==> src/rtl/kappa_pkg.sv <==
// Shared types and limits for the kappa mixer family.
package kappa_pkg;

  typedef enum logic [1:0] {
    KAPPA_AND  = 2'd0,
    KAPPA_OR   = 2'd1,
    KAPPA_XOR  = 2'd2,
    KAPPA_RSVD = 2'd3
  } kappa_mode_e;

  localparam int unsigned KAPPA_MAX_DEPTH = 16;
  // Wide enough to count up to KAPPA_MAX_DEPTH regardless of CNT_W.
  localparam int unsigned KAPPA_PRIME_W   = $clog2(KAPPA_MAX_DEPTH + 1);

endpackage

==> src/rtl/kappa_combine.sv <==
// Combinational operator between the two oldest chain stages; reserved mode acts as AND.
module kappa_combine
  import kappa_pkg::*;
#(
  parameter int unsigned WIDTH = 32
) (
  input  logic [WIDTH-1:0] a,
  input  logic [WIDTH-1:0] b,
  input  kappa_mode_e      mode,
  output logic [WIDTH-1:0] y
);

  always_comb begin
    y = a & b;
    unique case (mode)
      KAPPA_AND:  y = a & b;
      KAPPA_OR:   y = a | b;
      KAPPA_XOR:  y = a ^ b;
      KAPPA_RSVD: y = a & b;
      default:    y = a & b;
    endcase
  end

endmodule

==> src/rtl/kappa_mixer_chain.sv <==
// DEPTH-stage kappa feedback chain with registered valid/ready output, beat counter and flush.
module kappa_mixer_chain
  import kappa_pkg::*;
#(
  parameter int unsigned WIDTH = 32,
  parameter int unsigned DEPTH = 2,
  parameter int unsigned CNT_W = 16
) (
  input  logic             clk,
  input  logic             rst_n,
  input  logic             in_valid,
  output logic             in_ready,
  input  logic [WIDTH-1:0] z_in,
  input  logic [1:0]       mode,
  input  logic             flush,
  output logic             out_valid,
  input  logic             out_ready,
  output logic [WIDTH-1:0] out_data,
  output logic [CNT_W-1:0] beat_cnt,
  output logic             primed
);

  if (DEPTH < 2 || DEPTH > KAPPA_MAX_DEPTH) begin : g_bad_depth
    $error("kappa_mixer_chain: DEPTH must be in 2..16");
  end

  logic [WIDTH-1:0]         buf_q [DEPTH];
  logic [WIDTH-1:0]         buf_d [DEPTH];
  logic [WIDTH-1:0]         mixed;
  logic [WIDTH-1:0]         out_data_q;
  logic                     out_valid_q;
  logic [CNT_W-1:0]         beat_cnt_q;
  logic                     primed_q;
  logic [KAPPA_PRIME_W-1:0] prime_cnt_q;
  logic                     accept;

  assign in_ready = rst_n && !flush && (!out_valid_q || out_ready);
  assign accept   = in_valid && in_ready;

  kappa_combine #(
    .WIDTH (WIDTH)
  ) u_combine (
    .a    (buf_q[DEPTH-2]),
    .b    (buf_q[DEPTH-1]),
    .mode (kappa_mode_e'(mode)),
    .y    (mixed)
  );

  assign buf_d[0] = z_in + mixed;
  for (genvar i = 1; i < DEPTH; i++) begin : g_stage
    assign buf_d[i] = buf_q[i-1] | z_in;
  end

  always_ff @(posedge clk) begin
    if (!rst_n || flush) begin
      for (int i = 0; i < DEPTH; i++) buf_q[i] <= '0;
    end else if (accept) begin
      for (int i = 0; i < DEPTH; i++) buf_q[i] <= buf_d[i];
    end
  end

  always_ff @(posedge clk) begin
    if (!rst_n || flush) begin
      out_data_q  <= '0;
      out_valid_q <= 1'b0;
    end else if (accept) begin
      out_data_q  <= mixed ^ z_in;
      out_valid_q <= 1'b1;
    end else if (out_ready) begin
      out_valid_q <= 1'b0;
    end
  end

  // primed tracks its own saturating count so a narrow beat_cnt cannot hide it.
  always_ff @(posedge clk) begin
    if (!rst_n || flush) begin
      beat_cnt_q  <= '0;
      prime_cnt_q <= '0;
      primed_q    <= 1'b0;
    end else if (accept) begin
      beat_cnt_q <= beat_cnt_q + CNT_W'(1);
      if (!primed_q) begin
        prime_cnt_q <= prime_cnt_q + KAPPA_PRIME_W'(1);
        if (prime_cnt_q == KAPPA_PRIME_W'(DEPTH - 1)) primed_q <= 1'b1;
      end
    end
  end

  assign out_data  = out_data_q;
  assign out_valid = out_valid_q;
  assign beat_cnt  = beat_cnt_q;
  assign primed    = primed_q;

endmodule

==> config.mk <==
export PLATFORM = asap7
export DESIGN_NAME = kappa_mixer_chain
export DESIGN_NICKNAME = d
export VERILOG_FILES = /design/src/rtl/kappa_pkg.sv /design/src/rtl/kappa_combine.sv /design/src/rtl/kappa_mixer_chain.sv
export SDC_FILE = /design/constraint.sdc
export NUM_CORES = 1
export LEC_CHECK = 0
export BUFFER_PORTS_ARGS = -buffer_cell BUFx2_ASAP7_75t_R
export CORE_MARGIN = 2
export CORE_UTILIZATION = 54
export CORNER = BC
export DETAILED_ROUTE_END_ITERATION = 12
export GPL_TIMING_DRIVEN = 1
export PLACE_DENSITY = 0.74
export SLEW_MARGIN = 10
export SYNTH_ARGS = -nofsm -noshare
export SYNTH_HDL_FRONTEND = slang
export SYNTH_SLANG_ARGS = --single-unit
==> constraint.sdc <==
# times in ps, capacitances in fF
create_clock -name clk -period 337 [get_ports clk]
set_input_delay 50.55 -clock clk [delete_from_list [all_inputs] [get_ports clk]]
set_output_delay 50.55 -clock clk [all_outputs]
set_load 0.5 [all_outputs]
---- Word level (Yosys, flattened, before mapping) ----
Memory sizes are Yosys's and may differ from the RTL's.
Cells that the tools add are included.
operators by class
  reduce and logical (&&, ||, !) cells .... 12
  eq/ne operators ......................... 4
  bitwise logic cells ..................... 8
  add/subtract/negate cells ............... 3
  muxes and demuxes ....................... 12
operators by type and width
  kind                                            number
  case mux 32 bit (3 select lines)                1
  2-to-1 mux 32 bit                               2
  bitwise OR 32 bit                               2
  bitwise XOR 32 bit                              2
  adder 32 bit                                    1
  bitwise AND 32 bit                              1
  adder 16 x 1 -> 16 bit (second input constant)  1
  2-to-1 mux 1 bit                                9
  adder 5 x 1 -> 5 bit (second input constant)    1
  == test 5 x 1 -> 1 bit (second input constant)  1
  == test 2 bit (second input constant)           2
  logical AND 1 bit                               3
  logical NOT 1 bit                               3
  == test 2 x 1 -> 1 bit (second input constant)  1
  logical NOT 2 bit                               1
  logical OR 1 bit                                2
  bitwise OR 1 bit                                2
  AND reduction 2 bit                             1
  nonzero test 2 bit                              1
  OR reduction 2 bit                              1
  inverter 1 bit                                  1
word-level totals
  bits of input ports ..................... 39
  memories ................................ 1
  RAM bits ................................ 64
  word-level logic and storage cells ...... 45
  bits in registers ....................... 55
  output and inout port bits .............. 51
memories
  memory  depth  bits a word  rd ports  clocked after memory_dff  write ports  RTL line                 text
  buf_q   2      32           2         0                         2            kappa_mixer_chain.sv:27  logic [WIDTH-1:0] buf_q [DEPTH];

---- Depth between registers and ports, before layout ----
Gate-level depths: netlist of run 1.
  depth after elaboration ................. 8
  mapped depth ............................ 14
  gate-level depth less buffers ........... 13

---- By module ----
From an unflattened synthesis of run 1, not the netlist that was laid out.
unflattened totals
  cells, all modules ...................... 964
  area total of the unflattened synthesis .. 114.788 sq um
by module, submodules not included
  module             cells each  instances  sequential area each (sq um)  area each (sq um)
  kappa_mixer_chain  827         1          34.700                        101.710
  kappa_combine      137         1          0.000                         13.078

---- Worst setup path before layout of run 1 ----
Ideal clock, no wire load.
  kind .................................... input to register
  start point ............................. input port mode[1]
  end point ............................... memory buf_q[0][22]
  slack ................................... -8.8 ps
  data arrival time ....................... 330.6 ps
  required time ........................... 321.8 ps
  cell stages on the path ................. 14
  buffers on the path ..................... 1
  library setup time ...................... 15.2 ps
  cell sequence ........................... XNOR2x2 -> BUFx3 -> OAI21x1 -> AND4x1 -> FAx1 -> INVx1 -> AO32x1 -> AO21x1 -> AO31x2 -> AO33x2 -> OR2x2 -> AND5x1 -> AO21x1 -> AO21x1
RTL lines
  item             RTL line                 text
  start, declared  kappa_mixer_chain.sv:14  input logic [1:0] mode,
  end, declared    kappa_mixer_chain.sv:27

==> results.cfg, run 1 <==
[layout]
fin_cells = 1246
seqCellArea_um2 = 34.7
diodes = 0
nets = 1165
syn_to_final_growth_pct = 19.2
multi_input_area_um2 = 75.8
drive_gt1_share_pct = 38.9
final_util_pct = 65.5
num-fill-cells = 1193

[yosys]
synth_top_area_share_pct = 29.5
ys.flop_type = DFFHQNx1
ys_seq_area_share_pct = 29.5
yosys_warnings = 1
ys_ff_latch = 119
ys_types = 39
synth.cell_area_um2 = 118
synth_area_leaders = DFFHQNx1 (29%), NAND2x1 (8.7%), AO21x1 (8.0%), XNOR2x2 (7.8%), AND3x1 (6.0%)
avgSynthCellArea_um2 = 0.122
synth_fp_nets = 1002
synthArstFlopShare_pct = 0
postSynthCellCount = 962
yosysTopAreaCell = DFFHQNx1

[pwr]
p_int_mw = 1.21
finalPower_mw = 1.72
p_seq_share_pct = 34.2
switchingPower_mw = 0.512
leakage_nw = 97.4
comb_power_share_pct = 23.6
clock_power_share_pct = 42.2
powerDensity_nw_per_um2 = 12300
peakVddDrop_uv = 4330
switching_share_pct = 29.8

[timing]
tightestPinTransition_ps = 180
drv_slew = 0
relSlewSlack_pct = 43.6
fmax_ghz = 3.23
setup_viol = 0
period_minus_slack_ps = 310
finalHoldViolations = 0
fin_skew_ps = 5.19
hold_ws_ps = 7.09
rsz0062_at_grt = no
post-route-period-util_pct = 91.9

[run]
cap_viol_max_count = 0

[setup_path]
rrSetupSlack_ps = 27
path_class = reg -> reg
cp.arrival_ps = 357
start_kind = flip-flop
reg2reg_to = buf_q[0][26]
reg2reg_from = buf_q[0][1]
slowest_stage = DFFHQNx1
cp_cell_sequence = OR2x2, NAND2x1, OA211x2, FAx1, INVx1, AO32x1, AO21x1, AO31x2, AO33x2, OA22x2, AO221x1, XNOR2x2, OAI22x1
ff2ff_path_depth = 13
cp.required_ps = 384
cp-end-kind = flip-flop
cp_max_fo = 4
cpPeakStageDelay_ps = 46
cp-startpoint = buf_q[0][1]

[clocking]
htreeDepth = 4
clock_path_buffers = 2
cts.clk_slew.worst_paths_ps = 13
root_buffer = BUFx4
numCtsBuffers = 17
cts.sinks = 119
tritoncts = built
clk_latency_ps = 63
cts_hold_buf = 0
postCtsResizedCells = 0
postCtsSetupBuffers = 0

[placed_design]
dp_cells = 1214
io_buffers = 89
place_congestion = 0.581
dpl.hpwl_um = 1930

[floorplan]
die_h_um = 18.8
die_area_um2 = 352
start_util_pct = 55.0
core_area_um2 = 214
die_x_um = 18.8
top_level_ports = 90
placementRows = 54

[global_routing]
first_global_vias = 8492
grt.overflow.total = 0
grt_max_degree = 97
grt.total_usage_pct = 9.01
grt_pass1_wl_um = 4150

[route]
drtIter0Drc = 182
avgRoutedWirePerCell_um = 2.11
wl_m3_um = 1280
ant_nets = 0
wl_m4_um = 237
viasPerCell = 7.35
wl_m2_um = 1050
top_layer = M5
routed_wl_um = 2630
dr.pass1.iters = 4
routed-via-count = 9155
drc = 0

[worst_hold_path]
min_from = in_valid
min_to = out_valid
hold_class = in -> reg
min_path_cells = 2

[run_status]
outcome = completed
==> cell families (layout without fill, tap and decap cells) <==
kind of cell / after synthesis / in the layout / share of synthesized area [%]
and+or+nand+nor: 404 / 404 / 31.0
AOI/OAI and AO/OA: 216 / 216 / 21.9
buffers and inverters: 135 / 311 / 6.16
DFF: 119 / 119 / 29.5
xor gates and xnor gates: 64 / 64 / 8.73
adders and majority gates: 24 / 24 / 2.74
==> critical path: cells and delay by family, from the launching register on <==
kind	cells	cell delay, ps
and+or+nand+nor	2	27
buffers and inverters	1	8
DFF	1	46
AOI/OAI and AO/OA	8	171
xor gates and xnor gates	1	19
adders and majority gates	1	21
==> stage by stage <==
| step | area [µm²] | setup TNS (ps) | worst slack (ps) |
|---|---|---|---|
| after floorplan | 118 | 0 | 1.81 |
| after global placement | 133 | -4.70 | -2.57 |
| after detailed placement | 133 | -10.4 | -5.12 |
| after CTS | 140 | 0 | 29.3 |
| after global routing | 140 | 0 | 21.1 |
| final | 140 | 0 | 27.3 |
==> cell usage in the layout (no fill, tap or decap), types with 12 or more instances in the layout <==
cell type,n
AND3x1,81
AND2x2,37
OR2x2,43
AND4x1,31
OAI21x1,23
DFFHQNx1,119
NAND2x1,117
MAJx2,23
OAI22x1,12
BUFx3,88
XNOR2x2,57
BUFx10,16
OR3x1,67
BUFx2,89
INVx1,93
AO31x2,18
AO21x1,108
OA211x2,20
==> how the worst max path moves through the flow <==
stage                         to  depth (start not counted)
finish              buf_q[0][26]                         13
global route        buf_q[0][26]                         13
CTS                 buf_q[0][26]                         13
detailed placement  buf_q[0][29]                         12
global placement    buf_q[0][29]                         12
floorplan           buf_q[0][22]                         14
==> cell usage after synthesis (all sizes together) (3+ instances only) <==
| library cell | instances |
|---|---|
| OR2 | 43 |
| OR4 | 7 |
| AND3 | 81 |
| AOI21 | 6 |
| NAND2 | 118 |
| BUF | 41 |
| OR5 | 4 |
| OR3 | 67 |
| XOR2 | 6 |
| AO32 | 3 |
| AO31 | 18 |
| OA211 | 20 |
| AO221 | 4 |
| AND4 | 32 |
| INV | 94 |
| OA21 | 7 |
| OA31 | 9 |
| XNOR2 | 58 |
| AND2 | 37 |
| AND5 | 3 |
| OAI22 | 12 |
| NOR2 | 8 |
| DFFHQN | 119 |
| MAJ | 23 |
| AO21 | 108 |
| NAND3 | 4 |
| OAI21 | 23 |
==> routing by layer <==
layer  vias up  track usage [%]
M1        3657                -
M2        4966             20.7
M3         460             18.6
M4          72             2.36
M5           0             1.89
M6           0                0
M7           -                0
==> power by group through the flow <==
| stage | logic (mW) | clock network, mW | registers, mW |
|---|---|---|---|
| after floorplan | 0.299 | 0 | 0.601 |
| after global placement | 0.401 | 0 | 0.604 |
| after detailed placement | 0.402 | 0 | 0.604 |
| after CTS | 0.405 | 0.728 | 0.588 |
| after global routing | 0.421 | 0.746 | 0.589 |
| final | 0.406 | 0.726 | 0.588 |
==> registers in the layout, indices dropped and copies added (netlist names) <==
signal / cells
out_valid: 1
primed: 1
prime_cnt_q: 5
buf_q: 64
out_data: 32
beat_cnt: 16
==> layout make-up <==
type | instances | area share [%]
repair buffers | 185 | 10.9
inverters | 94 | 2.94
clock inverters | 12 | 1.76
multi-input cells | 708 | 54.0
flip-flops and latches | 119 | 24.7
well taps | 108 | 2.25
clock buffers | 20 | 3.34
No activity file was read; power rests on OpenSTA's default activity.
==> run 2, diff against run 1 <==
--- a/config.mk
+++ b/config.mk
@@ -7,11 +7,12 @@
 export LEC_CHECK = 0
 export BUFFER_PORTS_ARGS = -buffer_cell BUFx2_ASAP7_75t_R
 export CORE_MARGIN = 2
-export CORE_UTILIZATION = 54
+export CORE_UTILIZATION = 56
 export CORNER = BC
+export CTS_BUF_LIST = BUFx2_ASAP7_75t_R BUFx4_ASAP7_75t_R BUFx8_ASAP7_75t_R
 export DETAILED_ROUTE_END_ITERATION = 12
 export GPL_TIMING_DRIVEN = 1
-export PLACE_DENSITY = 0.74
+export PLACE_DENSITY = 0.77
 export SLEW_MARGIN = 10
 export SYNTH_ARGS = -nofsm -noshare
 export SYNTH_HDL_FRONTEND = slang
==> run 2 against run 1 <==
  * First-iteration DRC count is 29% higher
  * Non-clock buffer count fell by 10
  * Setup slack got worse by 2.9 ps
  * Utilization is 0.96 points higher
  * Clock power fell by 28%
  * Critical path depth is the same
  * Via count rose by 0.34%
  * Sequential cell count is the same
  * Routed wire length down 2.6%
  * Maximum frequency shrank 0.92%
  * Global-route usage is 0.059 points lower
  * Clock skew increased by 1.2 ps
==> results.cfg, run 2 (synthesis results as in run 1) <==
[pwr]
leakage_nw = 94.7
powerDensity_nw_per_um2 = 11000
peakVddDrop_uv = 4390

[placed_design]
place_congestion = 0.583
dpl.hpwl_um = 1890
io_buffers = 89
pre_cts_ws_ps = 1.78

[timing]
post-route-period-util_pct = 92.7
fin_skew_ps = 6.39
setup_viol = 0
period_minus_slack_ps = 313
hold_ws_ps = 12.0
finalHoldViolations = 0
fin_tns_setup_ps = 0
rsz0062_at_grt = no
drv_slew = 0
relSlewSlack_pct = 22.3
tightestPinTransition_ps = 249
fin_ws_ps = 24.5
fmax_ghz = 3.20

[global_routing]
grt_pass1_wl_um = 4050
grt.overflow.total = 0
grt.total_usage_pct = 8.95
grt_max_degree = 97
first_global_vias = 8252

[clocking]
tritoncts = built
clock_path_buffers = 2
root_buffer = BUFx4
postCtsResizedCells = 0
clk_latency_ps = 61
cts_hold_buf = 0
numCtsBuffers = 17
cts.clk_slew.worst_paths_ps = 14
postCtsSetupBuffers = 0
cts.sinks = 119
htreeDepth = 4

[setup_path]
cp-end-kind = flip-flop
path_class = reg -> reg
cp.arrival_ps = 355
cpPeakStageDelay_ps = 46
cp_max_fo = 4
slowest_stage = DFFHQNx1
cp_cell_sequence = OR2x2, NAND2x1, OA211x2, FAx1, INVx1, AO32x1, AO21x1, AO31x2, AO33x2, OA22x2, AO221x1, XNOR2x2, OAI22x1
start_kind = flip-flop
cp.required_ps = 380

[run_status]
outcome = completed

[route]
viasPerCell = 7.44
dr.pass1.iters = 4
routed_wl_um = 2560
avgRoutedWirePerCell_um = 2.08
ant_nets = 0
drc = 0
routed-via-count = 9186
drtIter0Drc = 235

[floorplan]
top_level_ports = 90
die_h_um = 18.5
placementRows = 53
die_area_um2 = 342
core_area_um2 = 206
start_util_pct = 57.0
die_x_um = 18.5

[layout]
layout_common_cells = DFFHQNx1 (119), NAND2x1 (117), AO21x1 (108), INVx1 (93), BUFx2 (89)
largest_reg_flops = 64
drive_gt1_share_pct = 38.4
diodes = 0
final_common_cell = DFFHQNx1
syn_to_final_growth_pct = 16.5
nets = 1155
largest_register = buf_q

[worst_hold_path]
hold_class = in -> reg

[run]
cap_viol_max_count = 0
-- run 2: worst max-delay path: cells and delay by family (launching register included) --
| family | cells | cell delay, ps |
|---|---|---|
| xor+xnor | 1 | 19 |
| compound gates | 8 | 173 |
| flops | 1 | 46 |
| buf+inv | 1 | 8 |
| fa+ha+maj | 1 | 20 |
| simple gates | 2 | 29 |
-- run 2: report_power, final --
part	switching [mW]	internal [mW]	leakage (nW)
registers	0.0214	0.565	19.5
clock network	0.269	0.256	3.68
logic	0.194	0.206	71.5
total	0.484	1.03	94.7
-- run 2: final cells by class --
class	instances	area, µm²
fillers	1130	69.2
clock buffers	17	2.90
well taps	106	3.09
multi-input cells	708	75.8
flip-flops and latches	119	34.7
inverters	94	4.13
repair buffers	175	14.6
clock inverters	15	1.91
-- run 2: final timing paths --
path | endpoint | slack [ps] | cells past startpoint | startpoint
min | out_valid | 12 | 2 | in_valid
max reg2reg | buf_q[0][26] | 24 | 13 | buf_q[0][1]
max | buf_q[0][26] | 24 | 13 | buf_q[0][1]
min reg2reg | out_data[22] | 37 | 1 | out_data[22]
-- run 2: layer usage --
| layer | global-route usage [%] | up-vias | routed length (µm) |
|---|---|---|---|
| M7 | 0 | - | 0 |
| M5 | 2.20 | 0 | 70 |
| M3 | 17.4 | 504 | 1210 |
| M6 | 0 | 0 | 0 |
| M1 | - | 3637 | - |
| M4 | 2.78 | 73 | 262 |
| M2 | 21.1 | 4972 | 1020 |
-- run 2: through the flow --
stage	utilization [%]	area, µm²	cells	power, mW
global route	66.4	137	1234	1.55
detailed placement	64.1	132	1202	1.00
finish	66.4	137	1234	1.51
floorplan	-	118	962	0.901
global placement	64.1	132	1202	0.999
CTS	66.4	137	1234	1.51
==> run 3, diff against run 2 <==
--- a/config.mk
+++ b/config.mk
@@ -7,12 +7,12 @@
 export LEC_CHECK = 0
 export BUFFER_PORTS_ARGS = -buffer_cell BUFx2_ASAP7_75t_R
 export CORE_MARGIN = 2
-export CORE_UTILIZATION = 56
+export CORE_UTILIZATION = 60
 export CORNER = BC
 export CTS_BUF_LIST = BUFx2_ASAP7_75t_R BUFx4_ASAP7_75t_R BUFx8_ASAP7_75t_R
 export DETAILED_ROUTE_END_ITERATION = 12
 export GPL_TIMING_DRIVEN = 1
-export PLACE_DENSITY = 0.77
+export PLACE_DENSITY = 0.78
 export SLEW_MARGIN = 10
 export SYNTH_ARGS = -nofsm -noshare
 export SYNTH_HDL_FRONTEND = slang
==> constraint.sdc (replaced) <==
# times in ps, capacitances in fF
create_clock -name clk -period 350 [get_ports clk]
set_input_delay 52.5 -clock clk [delete_from_list [all_inputs] [get_ports clk]]
set_output_delay 52.5 -clock clk [all_outputs]
set_load 0.5 [all_outputs]
==> run 3 against run 2 <==
  * Worst hold slack improved by 1.7 ps
  * Non-clock buffer count down 33
  * Sequential power is 3.7% lower
  * Sequential share of layout area increased by 0.45 points
  * Setup slack improved by 6.3 ps
  * Maximum frequency is 2.1% lower
  * Highest routed layer unchanged
  * Critical path type unchanged
  * Routed wire length rose by 0.78%
==> results.cfg, run 3 (synthesis results as in run 1) <==
[pwr]
peakVddDrop_uv = 3870
powerDensity_nw_per_um2 = 10700
finalPower_mw = 1.44
leakage_nw = 92.0

[clocking]
clk_latency_ps = 59
cts_hold_buf = 0
cts.sinks = 119
cts.clk_slew.worst_paths_ps = 15
postCtsResizedCells = 0
tritoncts = built
clock_path_buffers = 2
htreeDepth = 4
numCtsBuffers = 17
postCtsSetupBuffers = 0
root_buffer = BUFx4

[floorplan]
die_h_um = 18.0
die_x_um = 18.0
core_area_um2 = 192
placementRows = 51
top_level_ports = 90
die_area_um2 = 324
start_util_pct = 61.3

[worst_hold_path]
min_from = in_valid
min_path_cells = 2
hold_class = in -> reg
min_to = out_valid

[timing]
drv_slew = 0
fin_skew_ps = 4.96
relSlewSlack_pct = 48.4
fmax_ghz = 3.13
post-route-period-util_pct = 91.2
finalHoldViolations = 0
period_minus_slack_ps = 319
rsz0062_at_grt = no
setup_viol = 0
tightestPinTransition_ps = 165
fin_tns_setup_ps = 0

[layout]
largest_reg_flops = 64
layout_common_cells = DFFHQNx1 (119), NAND2x1 (117), AO21x1 (108), INVx1 (93), BUFx2 (89)
num-fill-cells = 1084
syn_to_final_growth_pct = 14.5
diodes = 0
largest_register = buf_q
nets = 1122
drive_gt1_share_pct = 36.4
final_common_cell = DFFHQNx1

[setup_path]
reg2reg_from = buf_q[0][0]
reg2reg_to = buf_q[0][26]
rrSetupSlack_ps = 31
cp_max_fo = 5
slowest_stage = DFFHQNx1
cp-end-kind = flip-flop
ff2ff_path_depth = 12
critical-path-top-delay-family = compound AO/OA/AOI/OAI gates
crit_buf_inv = 1
cp.arrival_ps = 363
path_class = reg -> reg
cp.required_ps = 393
cp_cell_sequence = OR4x1, AND4x1, FAx1, INVx1, AO32x1, AO21x1, AO31x2, AO33x2, OA22x2, AO221x1, XNOR2x2, OAI22x1
cpPeakStageDelay_ps = 52
start_kind = flip-flop

[global_routing]
grt.overflow.total = 0
m4_usage_pct = 3.17
grt_pass1_wl_um = 4000
grt_max_degree = 96
gr-usage-m3_pct = 18.7
m2_usage_pct = 21.9
busiest_layer = M2
first_global_vias = 8094
grt.total_usage_pct = 9.43

[placed_design]
dpl.hpwl_um = 1900
place_congestion = 0.577
io_buffers = 89

[route]
viasPerCell = 7.54
drtIter0Drc = 203
dr.pass1.iters = 4
ant_nets = 0
drc = 0
avgRoutedWirePerCell_um = 2.16
routed-via-count = 9025
routed_wl_um = 2580

[run]
cap_viol_max_count = 0

[run_status]
outcome = completed
run 3: cell count changes in the layout (fill, tap and decap cells not counted), sizes merged:
| cell | before | now |
|---|---|---|
| BUF | 192 | 160 |
| CKINVDC | 2 | 5 |
| INV | 107 | 103 |
run 3: worst max path at each step:
| stage | start | endpoint | slack [ps] | depth (start not counted) |
|---|---|---|---|---|
| 6_report | buf_q[0][0] | buf_q[0][26] | 31 | 12 |
| 5_1_grt | buf_q[0][0] | buf_q[0][26] | 24 | 12 |
| 4_1_cts | buf_q[0][0] | buf_q[0][26] | 33 | 12 |
| 3_5_place_dp | mode[0] | buf_q[0][22] | 4 | 14 |
| 3_3_place_gp | mode[0] | buf_q[0][22] | 7 | 14 |
| 2_1_floorplan | mode[1] | buf_q[0][22] | 2 | 14 |
run 3: layout make-up:
class	instances	area, µm²	area share (%)
Multi-Input combinational cell	708	75.7	56.2
Inverter	94	4.13	3.06
Sequential cell	119	34.7	25.8
Timing Repair Buffer	142	11.6	8.65
Tap cell	102	2.97	2.21
Clock buffer	18	3.08	2.28
Clock inverter	14	2.43	1.81
run 3: power breakdown:
group	internal (mW)	switching [mW]	total, mW
Combinational	0.183	0.184	0.366
Clock	0.257	0.256	0.513
Sequential	0.544	0.0205	0.565
Total	0.984	0.460	1.44
run 3: worst reg2reg max path: stages (launching register included):
cell,delay [ps]
DFFHQNx1,52
OR4x1,34
AND4x1,21
FAx1,23
INVx1,9
AO32x1,22
AO21x1,19
AO31x2,19
AO33x2,32
OA22x2,22
AO221x1,22
XNOR2x2,20
OAI22x1,10
run 3: metal layers:
| metal | wire length, µm | up-vias |
|---|---|---|
| M3 | 1230 | 510 |
| M6 | 0 | 0 |
| M5 | 59 | 0 |
| M7 | 0 | - |
| M2 | 1000 | 4858 |
| M1 | - | 3571 |
| M4 | 289 | 86 |
run 3: stage by stage:
| stage | std cells | setup slack, ps | cell area [µm²] | utilization (%) | hold WS (ps) |
|---|---|---|---|---|---|
| after floorplan | 962 | 2.27 | 118 | - | 34.1 |
| after global placement | 1165 | 7.32 | 129 | 67.3 | 36.2 |
| after detailed placement | 1165 | 3.56 | 129 | 67.3 | 36.3 |
| after CTS | 1197 | 33.5 | 135 | 70.2 | 13.2 |
| after global routing | 1197 | 23.8 | 135 | 70.2 | 10.7 |
| final | 1197 | 30.8 | 135 | 70.2 | 13.8 |
